### config.mk
export PLATFORM = ihp-sg13g2
export DESIGN_NAME = proc_ctrl_unit_flat
export DESIGN_NICKNAME = d
export VERILOG_FILES = /design/src/rtl/proc_ctrl_pkg.sv /design/src/rtl/proc_ctrl_unit_if.sv /design/src/rtl/proc_ctrl_unit_dec3to8.sv /design/src/rtl/proc_ctrl_unit.sv /design/src/flat_wrapper.sv
export SDC_FILE = /design/constraint.sdc
export NUM_CORES = 1
export LEC_CHECK = 0
export BUFFER_PORTS_ARGS = -buffer_cell sg13g2_buf_4
export CAP_MARGIN = 20
export CORE_AREA = 35 35 98 101
export DETAILED_ROUTE_END_ITERATION = 16
export DIE_AREA = 0 0 133 136
export PLACE_DENSITY_LB_ADDON = 0.12
export SLEW_MARGIN = 30
export SYNTH_ARGS = -nofsm -noshare
export SYNTH_HDL_FRONTEND = slang
export SYNTH_SLANG_ARGS = --single-unit
### constraint.sdc
create_clock -name Clock -period 1.9 [get_ports Clock]
set_clock_uncertainty 0.1 [all_clocks]
set_input_delay 0.57 -clock Clock [delete_from_list [all_inputs] [get_ports Clock]]
set_output_delay 0.57 -clock Clock [all_outputs]
set_load 0.005 [all_outputs]
### src/rtl/proc_ctrl_pkg.sv
// Shared definitions for the multicycle control unit: opcodes, step encodings and ALU codes.
package proc_ctrl_pkg;

  localparam logic [3:0] OP_MV   = 4'd0;
  localparam logic [3:0] OP_MVI  = 4'd1;
  localparam logic [3:0] OP_ADD  = 4'd2;
  localparam logic [3:0] OP_SUB  = 4'd3;
  localparam logic [3:0] OP_LD   = 4'd4;
  localparam logic [3:0] OP_ST   = 4'd5;
  localparam logic [3:0] OP_MVNZ = 4'd6;
  localparam logic [3:0] OP_AND  = 4'd7;

  typedef enum logic [2:0] {
    T0 = 3'd0,
    T1 = 3'd1,
    T2 = 3'd2,
    T3 = 3'd3,
    T4 = 3'd4,
    T5 = 3'd5
  } tstep_t;

  typedef enum logic [1:0] {
    ALU_ADD = 2'b00,
    ALU_SUB = 2'b01,
    ALU_AND = 2'b10
  } alu_op_t;

  // Step in which an opcode raises Done; mvnz and the unused opcodes finish in T3 either way.
  function automatic tstep_t last_step(input logic [3:0] op);
    case (op)
      OP_ST:                                 last_step = T4;
      OP_MVI, OP_LD, OP_ADD, OP_SUB, OP_AND: last_step = T5;
      default:                               last_step = T3;
    endcase
  endfunction

endpackage

### src/rtl/proc_ctrl_unit_if.sv
// Control-unit to datapath bundle: the control unit is the master driving all strobes.
interface proc_ctrl_unit_if;
  logic       Run;
  logic [9:0] IR;
  logic       Gnz;
  logic [2:0] Tstep_Q;
  logic       Done;
  logic [7:0] Rout;
  logic [7:0] Rin;
  logic       Gout;
  logic       DINout;
  logic       IRin;
  logic       Ain;
  logic       Gin;
  logic       ADDRin;
  logic       DOUTin;
  logic       incr_pc;
  logic       W_D;
  logic [1:0] AluOp;

  modport master (
    input  Run, IR, Gnz,
    output Tstep_Q, Done, Rout, Rin, Gout, DINout, IRin, Ain, Gin,
           ADDRin, DOUTin, incr_pc, W_D, AluOp
  );

  modport slave (
    output Run, IR, Gnz,
    input  Tstep_Q, Done, Rout, Rin, Gout, DINout, IRin, Ain, Gin,
           ADDRin, DOUTin, incr_pc, W_D, AluOp
  );
endinterface

### src/rtl/proc_ctrl_unit_dec3to8.sv
// 3-to-8 one-hot decoder used for the Rx and Ry register selects.
module dec3to8 (
  input  logic [2:0] sel,
  output logic [7:0] onehot
);
  assign onehot = 8'b1 << sel;
endmodule

### src/rtl/proc_ctrl_unit.sv
// Multicycle control unit sequencing fetch/execute steps of the 16-bit processor.
// Build option: define CTRL_MVNZ_EN to execute opcode 6 as mvnz; otherwise it is a NOP.
import proc_ctrl_pkg::*;

module proc_ctrl_unit (
  input  logic Clock,
  input  logic Resetn,
  proc_ctrl_unit_if.master bus
);

  tstep_t     state, next_state, done_step;
  logic [3:0] opcode;
  logic [7:0] x_sel, y_sel;

  assign opcode    = bus.IR[9:6];
  assign done_step = last_step(opcode);
  assign bus.Tstep_Q = state;

  dec3to8 u_dec_x (.sel(bus.IR[5:3]), .onehot(x_sel));
  dec3to8 u_dec_y (.sel(bus.IR[2:0]), .onehot(y_sel));

`ifndef CTRL_MVNZ_EN
  logic unused_gnz;
  assign unused_gnz = bus.Gnz;
`endif

  always_ff @(posedge Clock or negedge Resetn) begin
    if (!Resetn) state <= T0;
    else         state <= next_state;
  end

  // Encodings 6 and 7 fall through to the default and recover to T0.
  always_comb begin
    next_state = T0;
    case (state)
      T0:      next_state = bus.Run ? T1 : T0;
      T1:      next_state = T2;
      T2:      next_state = T3;
      T3:      next_state = (done_step == T3) ? T0 : T4;
      T4:      next_state = (done_step == T4) ? T0 : T5;
      default: next_state = T0;
    endcase
  end

  // Strobes are gated by Resetn so nothing leaks out while reset is held with Run high.
  always_comb begin
    bus.Done    = 1'b0;
    bus.Rout    = 8'h00;
    bus.Rin     = 8'h00;
    bus.Gout    = 1'b0;
    bus.DINout  = 1'b0;
    bus.IRin    = 1'b0;
    bus.Ain     = 1'b0;
    bus.Gin     = 1'b0;
    bus.ADDRin  = 1'b0;
    bus.DOUTin  = 1'b0;
    bus.incr_pc = 1'b0;
    bus.W_D     = 1'b0;
    bus.AluOp   = ALU_ADD;
    if (Resetn) begin
      case (state)
        T0: if (bus.Run) begin
          bus.Rout    = 8'h80;
          bus.ADDRin  = 1'b1;
          bus.incr_pc = 1'b1;
        end
        T2: bus.IRin = 1'b1;
        T3: case (opcode)
          OP_MV:  begin bus.Rout = y_sel; bus.Rin = x_sel; end
          OP_MVI: begin bus.Rout = 8'h80; bus.ADDRin = 1'b1; bus.incr_pc = 1'b1; end
          OP_ADD, OP_SUB, OP_AND: begin bus.Rout = x_sel; bus.Ain = 1'b1; end
          OP_LD, OP_ST: begin bus.Rout = y_sel; bus.ADDRin = 1'b1; end
`ifdef CTRL_MVNZ_EN
          OP_MVNZ: if (bus.Gnz) begin bus.Rout = y_sel; bus.Rin = x_sel; end
`endif
          default: ;
        endcase
        T4: case (opcode)
          OP_ADD, OP_SUB, OP_AND: begin
            bus.Rout  = y_sel;
            bus.Gin   = 1'b1;
            bus.AluOp = (opcode == OP_SUB) ? ALU_SUB :
                        (opcode == OP_AND) ? ALU_AND : ALU_ADD;
          end
          OP_ST: begin bus.Rout = x_sel; bus.DOUTin = 1'b1; bus.W_D = 1'b1; end
          default: ;
        endcase
        T5: case (opcode)
          OP_MVI, OP_LD: begin bus.DINout = 1'b1; bus.Rin = x_sel; end
          OP_ADD, OP_SUB, OP_AND: begin bus.Gout = 1'b1; bus.Rin = x_sel; end
          default: ;
        endcase
        default: ;
      endcase
      bus.Done = (state == done_step);
    end
  end

endmodule

### src/flat_wrapper.sv
// flat-port wrapper written by rule: the top's interface ports become plain ports
module proc_ctrl_unit_flat 
  (Clock, Resetn, bus_Run, bus_IR, bus_Gnz, bus_Tstep_Q, bus_Done, bus_Rout, bus_Rin, bus_Gout, bus_DINout, bus_IRin, bus_Ain, bus_Gin, bus_ADDRin, bus_DOUTin, bus_incr_pc, bus_W_D, bus_AluOp);
  proc_ctrl_unit_if bus_i ();
  input  logic Clock;
  input  logic Resetn;
  input wire logic [$bits(bus_i.Run)-1:0] bus_Run;
  input wire logic [$bits(bus_i.IR)-1:0] bus_IR;
  input wire logic [$bits(bus_i.Gnz)-1:0] bus_Gnz;
  output wire logic [$bits(bus_i.Tstep_Q)-1:0] bus_Tstep_Q;
  output wire logic [$bits(bus_i.Done)-1:0] bus_Done;
  output wire logic [$bits(bus_i.Rout)-1:0] bus_Rout;
  output wire logic [$bits(bus_i.Rin)-1:0] bus_Rin;
  output wire logic [$bits(bus_i.Gout)-1:0] bus_Gout;
  output wire logic [$bits(bus_i.DINout)-1:0] bus_DINout;
  output wire logic [$bits(bus_i.IRin)-1:0] bus_IRin;
  output wire logic [$bits(bus_i.Ain)-1:0] bus_Ain;
  output wire logic [$bits(bus_i.Gin)-1:0] bus_Gin;
  output wire logic [$bits(bus_i.ADDRin)-1:0] bus_ADDRin;
  output wire logic [$bits(bus_i.DOUTin)-1:0] bus_DOUTin;
  output wire logic [$bits(bus_i.incr_pc)-1:0] bus_incr_pc;
  output wire logic [$bits(bus_i.W_D)-1:0] bus_W_D;
  output wire logic [$bits(bus_i.AluOp)-1:0] bus_AluOp;
  assign bus_i.Run = bus_Run;
  assign bus_i.IR = bus_IR;
  assign bus_i.Gnz = bus_Gnz;
  assign bus_Tstep_Q = bus_i.Tstep_Q;
  assign bus_Done = bus_i.Done;
  assign bus_Rout = bus_i.Rout;
  assign bus_Rin = bus_i.Rin;
  assign bus_Gout = bus_i.Gout;
  assign bus_DINout = bus_i.DINout;
  assign bus_IRin = bus_i.IRin;
  assign bus_Ain = bus_i.Ain;
  assign bus_Gin = bus_i.Gin;
  assign bus_ADDRin = bus_i.ADDRin;
  assign bus_DOUTin = bus_i.DOUTin;
  assign bus_incr_pc = bus_i.incr_pc;
  assign bus_W_D = bus_i.W_D;
  assign bus_AluOp = bus_i.AluOp;
  proc_ctrl_unit u_core (.Clock(Clock), .Resetn(Resetn), .bus(bus_i));
endmodule
== Word-level counts from Yosys, hierarchy flattened ==
Cells that the tools add are included.
Cells by class
  equal/unequal tests: 14
  shift-type cells: 2
  muxes and demuxes: 42
  reductions and logical operators: 7
Operators with widths (number)
  $pmux 8 s3: 2
  $mux 8: 5
  $pmux 8 s2: 2
  $mux 1: 22
  $shl 1x3->8 const A: 2
  $pmux 3 s5: 1
  $eq 4x3->1 const B: 3
  $mux 2: 5
  $eq 3x2->1 const B: 3
  $eq 3x3->1 const B: 3
  $reduce_or 3->1: 3
  $eq 4x2->1 const B: 2
  $mux 3: 2
  $pmux 3 s2: 1
  $reduce_or 5->1: 1
  $eq 4x1->1 const B: 1
  $logic_not 4->1: 1
  $pmux 1 s2: 2
  $eq 3x1->1 const B: 1
  $eq 3x3->1: 1
  $logic_not 3->1: 1
  $reduce_or 2->1: 1
Word-level totals
  bits in registers: 3
  output and inout bits: 31
  word-level logic and storage cells: 66

== Depth between registers and ports, before layout ==
Gate-level depths: netlist of the first run.
  depth after elaboration: 6
  mapped depth: 7

== Modules after synthesis ==
A second synthesis of the first run with hierarchy kept.
Unflattened totals
  cells, all modules: 113
  area total of the unflattened synthesis: 1153.6 um^2
Modules (own cells, without submodules)
  proc_ctrl_unit: times used 1, cells an instance 89, area each 939.5 um^2, sequential area each 147.0 um^2
  dec3to8: times used 2, cells an instance 12, area each 107.0 um^2, sequential area each 0.0 um^2

== Worst setup path before layout of the first run ==
Ideal clock, no wire load.
  path type: in2out
  start point: input bus_IR[6]
  end point: output bus_Rout[1]
  arrival time: 1223 ps
  slack: 7 ps
  stages on the path: 6
  cells stage by stage: buf_4 -> and2_1 -> nand4_1 -> a21o_1 -> or2_1 -> o21ai_1
On the way
  word-level cells in the longest chain between the ends: 5
  elaborated cells between the ends (all ways): 13
Ends and longest elaborated chain
  start, declared: line flat_wrapper.sv:8  | input wire logic [$bits(bus_i.IR)-1:0] bus_IR;
  $eq 4x2->1, or another cell as far along: line proc_ctrl_unit.sv:68, proc_ctrl_unit.sv:78
  $reduce_or 3->1 (on tied branches)
  $pmux 8 s3 / $pmux 8 s2 (equally long branches): line proc_ctrl_unit.sv:68, proc_ctrl_unit.sv:78
  $pmux 8 s3 *: line proc_ctrl_unit.sv:61  | case (state)
  $mux 8 *: line proc_ctrl_unit.sv:60  | if (Resetn) begin
  end, declared: line flat_wrapper.sv:12  | output wire logic [$bits(bus_i.Rout)-1:0] bus_Rout;
Mark *: on every way between the ends. The rest lies on a longest branch, timed or not.

== Worst setup path in the final report of the first run ==
  start point: input Resetn
  end point: output bus_Rout[1]
On the way
  word-level cells in the longest chain between the ends: 1
Ends and longest elaborated chain
  start, declared: line flat_wrapper.sv:6  | input logic Resetn;
  $mux 8: line proc_ctrl_unit.sv:60
No other way between the ends.

==> summary.json, run 1 <==
{
  "run_status": {
    "status": "finished with violations",
    "failed_checks": "negative setup slack"
  },
  "critical_path": {
    "timing.critical_path.arrival_ps": 1400,
    "rr_endpoint": "u_core.bus.Tstep_Q[2]$_DFF_PN0_",
    "critical_path.max_fanout": 5,
    "r2r_start": "u_core.bus.Tstep_Q[2]$_DFF_PN0_",
    "crit_type": "in2out",
    "cp-end-kind": "output pin",
    "reg2reg_setup_slack_ps": 950,
    "worstPathRequired_ps": 1230,
    "ff2ff_path_depth": 4,
    "setup.worst_path.start_class": "input pin"
  },
  "synthesis": {
    "netlist_area_um2": 1150,
    "syn-num-nets": 122,
    "post_synth_inst_count": 108,
    "synth_sequential_area_ratio_pct": 12.8,
    "synth.top_cell.area_share_pct": 12.8,
    "cells_taking_the_most_area_after_synthesis": "sg13g2_dfrbpq_1, sg13g2_o21ai_1, sg13g2_nand2_1",
    "synth.ff_latch_count": 3,
    "synth_top_area_cell": "sg13g2_dfrbpq_1",
    "synthesis.area_per_instance_um2": 10.6,
    "yosysWarningCount": 1,
    "synth.distinct_cells": 30
  },
  "sta": {
    "min_period_ps": 2070,
    "worstMarginPinSlew_ps": 167,
    "final-max-slew-violation-count": 0,
    "setup_viol_count_final": 20,
    "fin_ws_ps": -165,
    "clock.fmax_mhz": 484,
    "fin_worst_hold_slack_ps": 214,
    "final.period_utilization_pct": 109,
    "pins_over_their_fanout_limit": 0,
    "timing.max_slew.rel_slack_pct": 93.3,
    "report.final.hold_viol_count": 0,
    "rsz0062_at_grt": "yes"
  },
  "power_and_ir_drop": {
    "power.total_mw": 0.512,
    "pwr_density_cell_nw_per_um2": 218,
    "vdd_ir_drop_max_uv": 3390,
    "p_leak_nw": 112
  },
  "die": {
    "placeableCoreArea_um2": 3800,
    "rows": 16,
    "initial_utilization_pct": 30.2,
    "die_outline_width_um": 133,
    "die_h_um": 136,
    "boundaryPins": 45,
    "design.die.area_um2": 18100,
    "nWellTaps": 0
  },
  "grt": {
    "grt_pass1_wl_um": 6780,
    "global_route.usage.total_pct": 3.47,
    "grt_max_degree": 9,
    "grt_remaining_overflow": 0,
    "grt_pass1_vias": 1008,
    "grt_antenna_before_repair": 0
  },
  "routing": {
    "routed_wl_um": 4800,
    "dr.pass1.iters": 4,
    "wl_per_cell_um": 25.2,
    "num_vias": 962,
    "vias_per_cell": 5.04,
    "detailedRoute.firstIterationViolations": 53,
    "drcViolationCount": 0,
    "antenna_left": 0
  },
  "final_layout": {
    "fillCellCount": 223,
    "largest_register_ffs": 3,
    "num_antenna_cells": 0,
    "post_route_cells_drive_above_1_share_pct": 45.0,
    "instances_no_fill": 191,
    "layout-area-overhead-vs-synth_pct": 105,
    "final_net_count": 206
  },
  "cts": {
    "worstSkewPairLatency_ps": 130,
    "clock-sinks": 3,
    "numCtsBuffers": 3,
    "ctsLongestPathBuffers": 2,
    "htree_levels": 1,
    "cts-root-buf": "sg13g2_buf_2",
    "cts_tree": "built",
    "clk_pin_slew_worst_paths_ps": 30,
    "cts_hold_buf": 0
  },
  "hold_path": {
    "hold_path_end": "u_core.bus.Tstep_Q[1]$_DFF_PN0_",
    "hold_path.startpoint": "u_core.bus.Tstep_Q[2]$_DFF_PN0_",
    "hold_path.class": "reg2reg",
    "worstHoldPathCells": 1
  },
  "job": {
    "cap_violations": 0
  },
  "placed_design": {
    "placed_cells": 175,
    "post-dp-hpwl_um": 3860,
    "finalWeightedCongestion": 0.503,
    "buffers_added_on_ports": 43
  }
}
## per-layer routing
layer / vias up / wire, um / GRT usage (%)
Metal1: 534 / - / -
Metal2: 422 / 2860 / 8.95
Metal3: 6 / 1930 / 5.35
Metal4: 0 / 18 / 0
Metal5: - / 0 / 0
## area by class of cell
| type | instances | area [um^2] | area share (%) |
|---|---|---|---|
| Timing Repair Buffer | 84 | 1140 | 48.6 |
| Inverter | 9 | 52.6 | 2.24 |
| Sequential cell | 3 | 147 | 6.26 |
| Clock buffer | 3 | 27.2 | 1.16 |
| Multi-Input combinational cell | 91 | 973 | 41.5 |
| Clock inverter | 1 | 5.44 | 0.232 |
## how the worst max path moves through the flow
stage                    from          end  cells after the start
floorplan           bus_IR[6]  bus_Rout[1]                      6
CTS                 bus_IR[7]  bus_Rout[1]                      7
detailed placement  bus_IR[7]  bus_Rout[4]                      7
global route        bus_IR[9]  bus_Rout[2]                      8
global placement    bus_IR[7]  bus_Rout[2]                      7
finish                 Resetn  bus_Rout[1]                      8
## Yosys cell counts
master,instances
sg13g2_nand2_1,15
sg13g2_o21ai_1,13
sg13g2_nor2_1,12
sg13g2_inv_1,9
sg13g2_nand4_1,8
sg13g2_nand2b_1,6
sg13g2_a21oi_1,4
sg13g2_nand3b_1,4
sg13g2_or2_1,4
sg13g2_and2_1,3
sg13g2_dfrbpq_1,3
sg13g2_nand3_1,3
sg13g2_nor2b_2,3
sg13g2_buf_8,2
sg13g2_nor2b_1,2
sg13g2_nor4_1,2
sg13g2_xnor2_1,2
sg13g2_a21o_1,1
sg13g2_a21oi_2,1
sg13g2_a22oi_1,1
sg13g2_and3_1,1
sg13g2_and4_1,1
sg13g2_buf_1,1
sg13g2_buf_2,1
sg13g2_buf_4,1
sg13g2_mux2_1,1
sg13g2_nand2_2,1
sg13g2_nor2_2,1
sg13g2_or3_1,1
sg13g2_xor2_1,1
## stage by stage
stage          utilization (%)  worst slack, ps  setup TNS (ps)  instance area, um^2
3_3_place_gp              50.6             -213           -3000                 1920
4_1_cts                   59.0             -164           -2770                 2240
5_1_grt                   61.7             -235           -3810                 2350
3_5_place_dp              50.6             -227           -3210                 1920
2_1_floorplan                -             7.07               0                 1150
6_report                  61.7             -165           -2330                 2350
## critical path: stages
cell and delay [ps]:
sg13g2_buf_16 50, sg13g2_and2_2 120, sg13g2_nand4_1 110, sg13g2_buf_2 110
sg13g2_a21o_1 140, sg13g2_or2_1 110, sg13g2_o21ai_1 50, sg13g2_buf_4 120
## cells in the final DEF (no fill, tap or decap)
master	instances
sg13g2_or2_1	4
sg13g2_a21o_1	1
sg13g2_or3_1	1
sg13g2_nand2b_1	5
sg13g2_nand2b_2	1
sg13g2_and2_2	1
sg13g2_nor4_2	2
sg13g2_buf_16	4
sg13g2_buf_1	31
sg13g2_and4_1	1
sg13g2_nand2_2	6
sg13g2_nand3_1	3
sg13g2_nand2_1	10
sg13g2_buf_8	8
sg13g2_nand4_1	8
sg13g2_nor2_1	4
sg13g2_nor2_2	9
sg13g2_nor2b_2	5
sg13g2_mux2_1	1
sg13g2_dfrbpq_1	3
sg13g2_xnor2_1	2
sg13g2_buf_2	12
sg13g2_buf_4	32
sg13g2_inv_1	8
sg13g2_nand3b_1	4
sg13g2_and3_1	1
sg13g2_o21ai_1	13
sg13g2_and2_1	2
sg13g2_a21oi_1	1
sg13g2_a22oi_1	1
sg13g2_xor2_1	1
sg13g2_a21oi_2	4
sg13g2_inv_2	2
## logic make-up after synthesis
family	count (synthesis)	synth area share [%]
xor+xnor	3	3.80
buf+inv	14	11.1
mux	1	1.58
flops	3	12.8
compound gates	20	16.8
simple gates	67	54.0
## report_power, final
group          internal, mW  total [mW]  switching [mW]
clock network        0.0323      0.0526          0.0202
logic                 0.172       0.315           0.143
registers             0.126       0.145          0.0189
total                 0.330       0.512           0.182
## what timing repair did
item                                    CTS  global route
gates resized for setup                  19            24
setup buffers                            18             7
endpoints found under the setup margin   22            26
pin swaps                                14            24
Note: power is estimated with default switching activity, not from simulation.
==> run 2: changes to the inputs <==
Settings changed: CORE_AREA 35 35 98 101 to 18 18 81 84, DIE_AREA 0 0 133 136 to 0 0 99 102, RECOVER_POWER set to 25, SLEW_MARGIN 30 to unset.
==> run 2 against run 1 <==
Fmax is 0.52% lower; power is 0.99% lower; first-iteration DRC count is 19% lower; via count is 2.5% lower; wire length is 20% lower; the run still ends with negative setup slack unresolved; worst hold slack better by 2.9 ps; count of clock-buffer cells in the layout stayed put; critical path depth stayed put; non-clock buffer count is 4 lower; sequential share of layout area is 0.12 points higher; die area is 44% lower; largest power group unchanged.
==> summary.json, run 2 (synthesis results as in run 1) <==
{
  "sta": {
    "rsz0062_at_grt": "yes",
    "final-max-slew-violation-count": {"value": 0, "change": "unchanged"},
    "pins_over_their_fanout_limit": {"value": 0, "change": "unchanged"},
    "worstMarginPinSlew": {"value": 180, "unit": "ps", "change": "+12.8 ps"},
    "final.period_utilization": {"value": 109, "unit": "%", "change": "+0.57 points"},
    "clock.fmax": {"value": 482, "unit": "MHz", "change": "-0.52%"},
    "setup_tns": {"value": -2410, "unit": "ps", "change": "-77.7 ps"},
    "setup_viol_count_final": {"value": 19, "change": "-5.0%"},
    "min_period": {"value": 2080, "unit": "ps", "change": "+10.8 ps"},
    "report.final.hold_viol_count": {"value": 0, "change": "unchanged"},
    "timing.max_slew.rel_slack": {"value": 92.8, "unit": "%", "change": "-0.51 points"},
    "fin_worst_hold_slack": {"value": 217, "unit": "ps", "change": "+2.95 ps"},
    "fin_ws": {"value": -176, "unit": "ps", "change": "-10.8 ps"}
  },
  "routing": {
    "routed_wl": {"value": 3860, "unit": "um", "change": "-20%"},
    "detailedRoute.firstIterationViolations": {"value": 43, "change": "-19%"},
    "drcViolationCount": {"value": 0, "change": "unchanged"},
    "num_vias": {"value": 938, "change": "-2.5%"},
    "vias_per_cell": {"value": 5.02, "change": "-0.41%"},
    "wl_per_cell": {"value": 20.7, "unit": "um", "change": "-18%"},
    "dr.pass1.iters": {"value": 4, "change": "unchanged"},
    "antenna_left": {"value": 0, "change": "unchanged"}
  },
  "final_layout": {
    "final_net_count": {"value": 202, "change": "-1.9%"},
    "largest_register_ffs": {"value": 3, "change": "unchanged"},
    "instances_no_fill": {"value": 187, "change": "-2.1%"},
    "final_cell_mix": "sg13g2_buf_4, sg13g2_buf_1, sg13g2_o21ai_1",
    "layout-area-overhead-vs-synth_pct": 101,
    "post_route_cells_drive_above_1_share": {"value": 45.5, "unit": "%", "change": "+0.43 points"},
    "num_antenna_cells": {"value": 0, "change": "unchanged"},
    "layout_commonest_cell": "sg13g2_buf_4"
  },
  "run_status": {
    "failed_checks": "negative setup slack",
    "status": "finished with violations"
  },
  "die": {
    "boundaryPins": {"value": 45, "change": "unchanged"},
    "placeableCoreArea": {"value": 4010, "unit": "um^2", "change": "+5.4%"},
    "die_h": {"value": 102, "unit": "um", "change": "-25%"},
    "nWellTaps": {"value": 0, "change": "unchanged"},
    "initial_utilization": {"value": 28.6, "unit": "%", "change": "-1.6 points"},
    "die_outline_width": {"value": 99, "unit": "um", "change": "-26%"},
    "rows": {"value": 17, "change": "+1"},
    "design.die.area": {"value": 10100, "unit": "um^2", "change": "-44%"}
  },
  "hold_path": {
    "hold_path.class": "reg2reg"
  },
  "critical_path": {
    "worstPathRequired": {"value": 1230, "unit": "ps", "change": "about the same"},
    "cp-end-kind": "output pin",
    "critical_path.max_fanout": {"value": 4, "change": "-1"},
    "crit_type": "in2out",
    "timing.critical_path.arrival": {"value": 1410, "unit": "ps", "change": "about the same"},
    "setup.worst_path.start_class": "input pin"
  },
  "power_and_ir_drop": {
    "vdd_ir_drop_max": {"value": 2830, "unit": "uV", "change": "-16%"},
    "pwr_density_cell": {"value": 220, "unit": "nW/um^2", "change": "+0.88%"},
    "p_leak": {"value": 130, "unit": "nW", "change": "+16%"}
  },
  "cts": {
    "cts_hold_buf": {"value": 0, "change": "unchanged"},
    "clock-sinks": {"value": 3, "change": "unchanged"},
    "ctsLongestPathBuffers": {"value": 2, "change": "unchanged"},
    "cts-root-buf": "sg13g2_buf_2",
    "numCtsBuffers": {"value": 3, "change": "unchanged"},
    "htree_levels": {"value": 1, "change": "unchanged"},
    "worstSkewPairLatency": {"value": 140, "unit": "ps", "change": "about the same"},
    "clk_pin_slew_worst_paths": {"value": 30, "unit": "ps", "change": "about the same"},
    "cts_tree": "built"
  },
  "grt": {
    "grt_pass1_wl": {"value": 6020, "unit": "um", "change": "-11%"},
    "grt_remaining_overflow": {"value": 0, "change": "unchanged"},
    "global_route.usage.total": {"value": 5.33, "unit": "%", "change": "+1.9 points"},
    "grt_antenna_before_repair": {"value": 0, "change": "unchanged"},
    "grt_pass1_vias": {"value": 986, "change": "-2.2%"},
    "grt_max_degree": {"value": 9, "change": "unchanged"}
  },
  "placed_design": {
    "post-dp-hpwl": {"value": 3070, "unit": "um", "change": "-20%"},
    "buffers_added_on_ports": {"value": 43, "change": "unchanged"},
    "finalWeightedCongestion": {"value": 0.493, "change": "-1.9%"},
    "placed_cells": {"value": 172, "change": "-1.7%"}
  },
  "job": {
    "cap_violations": {"value": 0, "change": "unchanged"}
  }
}
==> run 2: cell types whose count changed in the layout (fill, tap and decap cells not counted), sizes merged <==
cell | before | now
buf | 87 | 83
==> run 2: report_power, final <==
group          switching, mW  internal [mW]  total, mW
registers             0.0169          0.126      0.143
clock network         0.0200         0.0323     0.0524
logic                  0.136          0.175      0.312
==> run 2: worst paths after layout <==
kind	startpoint	cells after the start	slack [ps]	to
min	u_core.bus.Tstep_Q[2]$_DFF_PN0_	1	220	u_core.bus.Tstep_Q[1]$_DFF_PN0_
max in group asynchronous	Resetn	2	1040	u_core.bus.Tstep_Q[1]$_DFF_PN0_
min in group asynchronous	Resetn	2	640	u_core.bus.Tstep_Q[0]$_DFF_PN0_
max reg2reg	u_core.bus.Tstep_Q[2]$_DFF_PN0_	4	950	u_core.bus.Tstep_Q[2]$_DFF_PN0_
max	Resetn	8	-180	bus_Rin[1]
min reg2reg	u_core.bus.Tstep_Q[2]$_DFF_PN0_	1	220	u_core.bus.Tstep_Q[1]$_DFF_PN0_
==> run 2: critical path: stages <==
cell            delay [ps]
sg13g2_buf_16           50
sg13g2_and2_2          110
sg13g2_buf_2            90
sg13g2_nand3_1          70
sg13g2_o21ai_1         180
sg13g2_nand2_2         130
sg13g2_nor2_1           90
sg13g2_buf_4           110
==> run 2: per-layer routing <==
layer / vias up / global-route usage, % / share of wire (%) / wire length (um)
Metal5: - / 0 / 0 / 0
Metal3: 6 / 7.95 / 41 / 1600
Metal2: 405 / 14.0 / 58 / 2240
Metal4: 0 / 0 / 0.60 / 23
Metal1: 527 / - / - / -
==> run 2: what timing repair did <==
action / CTS / global route
pin swaps: 21 / 13
gates resized for setup: 34 / 14
setup buffers: 18 / 2
endpoints found under the setup margin: 22 / 26
==> run 2: cell type report <==
| class | instances | area [um^2] |
|---|---|---|
| Clock buffer | 3 | 27.2 |
| Clock inverter | 1 | 5.44 |
| Fill cell | 233 | 1710 |
| Inverter | 9 | 54.4 |
| Multi-Input combinational cell | 91 | 958 |
| Sequential cell | 3 | 147 |
| Timing Repair Buffer | 80 | 1110 |
==> run 2: stage by stage <==
| step | worst slack [ps] | power, mW | area, um^2 | utilization (%) |
|---|---|---|---|---|
| floorplan | 7.07 | 0.308 | 1150 | - |
| global placement | -212 | 0.411 | 1880 | 47.0 |
| detailed placement | -213 | 0.416 | 1880 | 47.0 |
| CTS | -146 | 0.504 | 2260 | 56.3 |
| global route | -276 | 0.549 | 2300 | 57.4 |
| finish | -176 | 0.507 | 2300 | 57.4 |
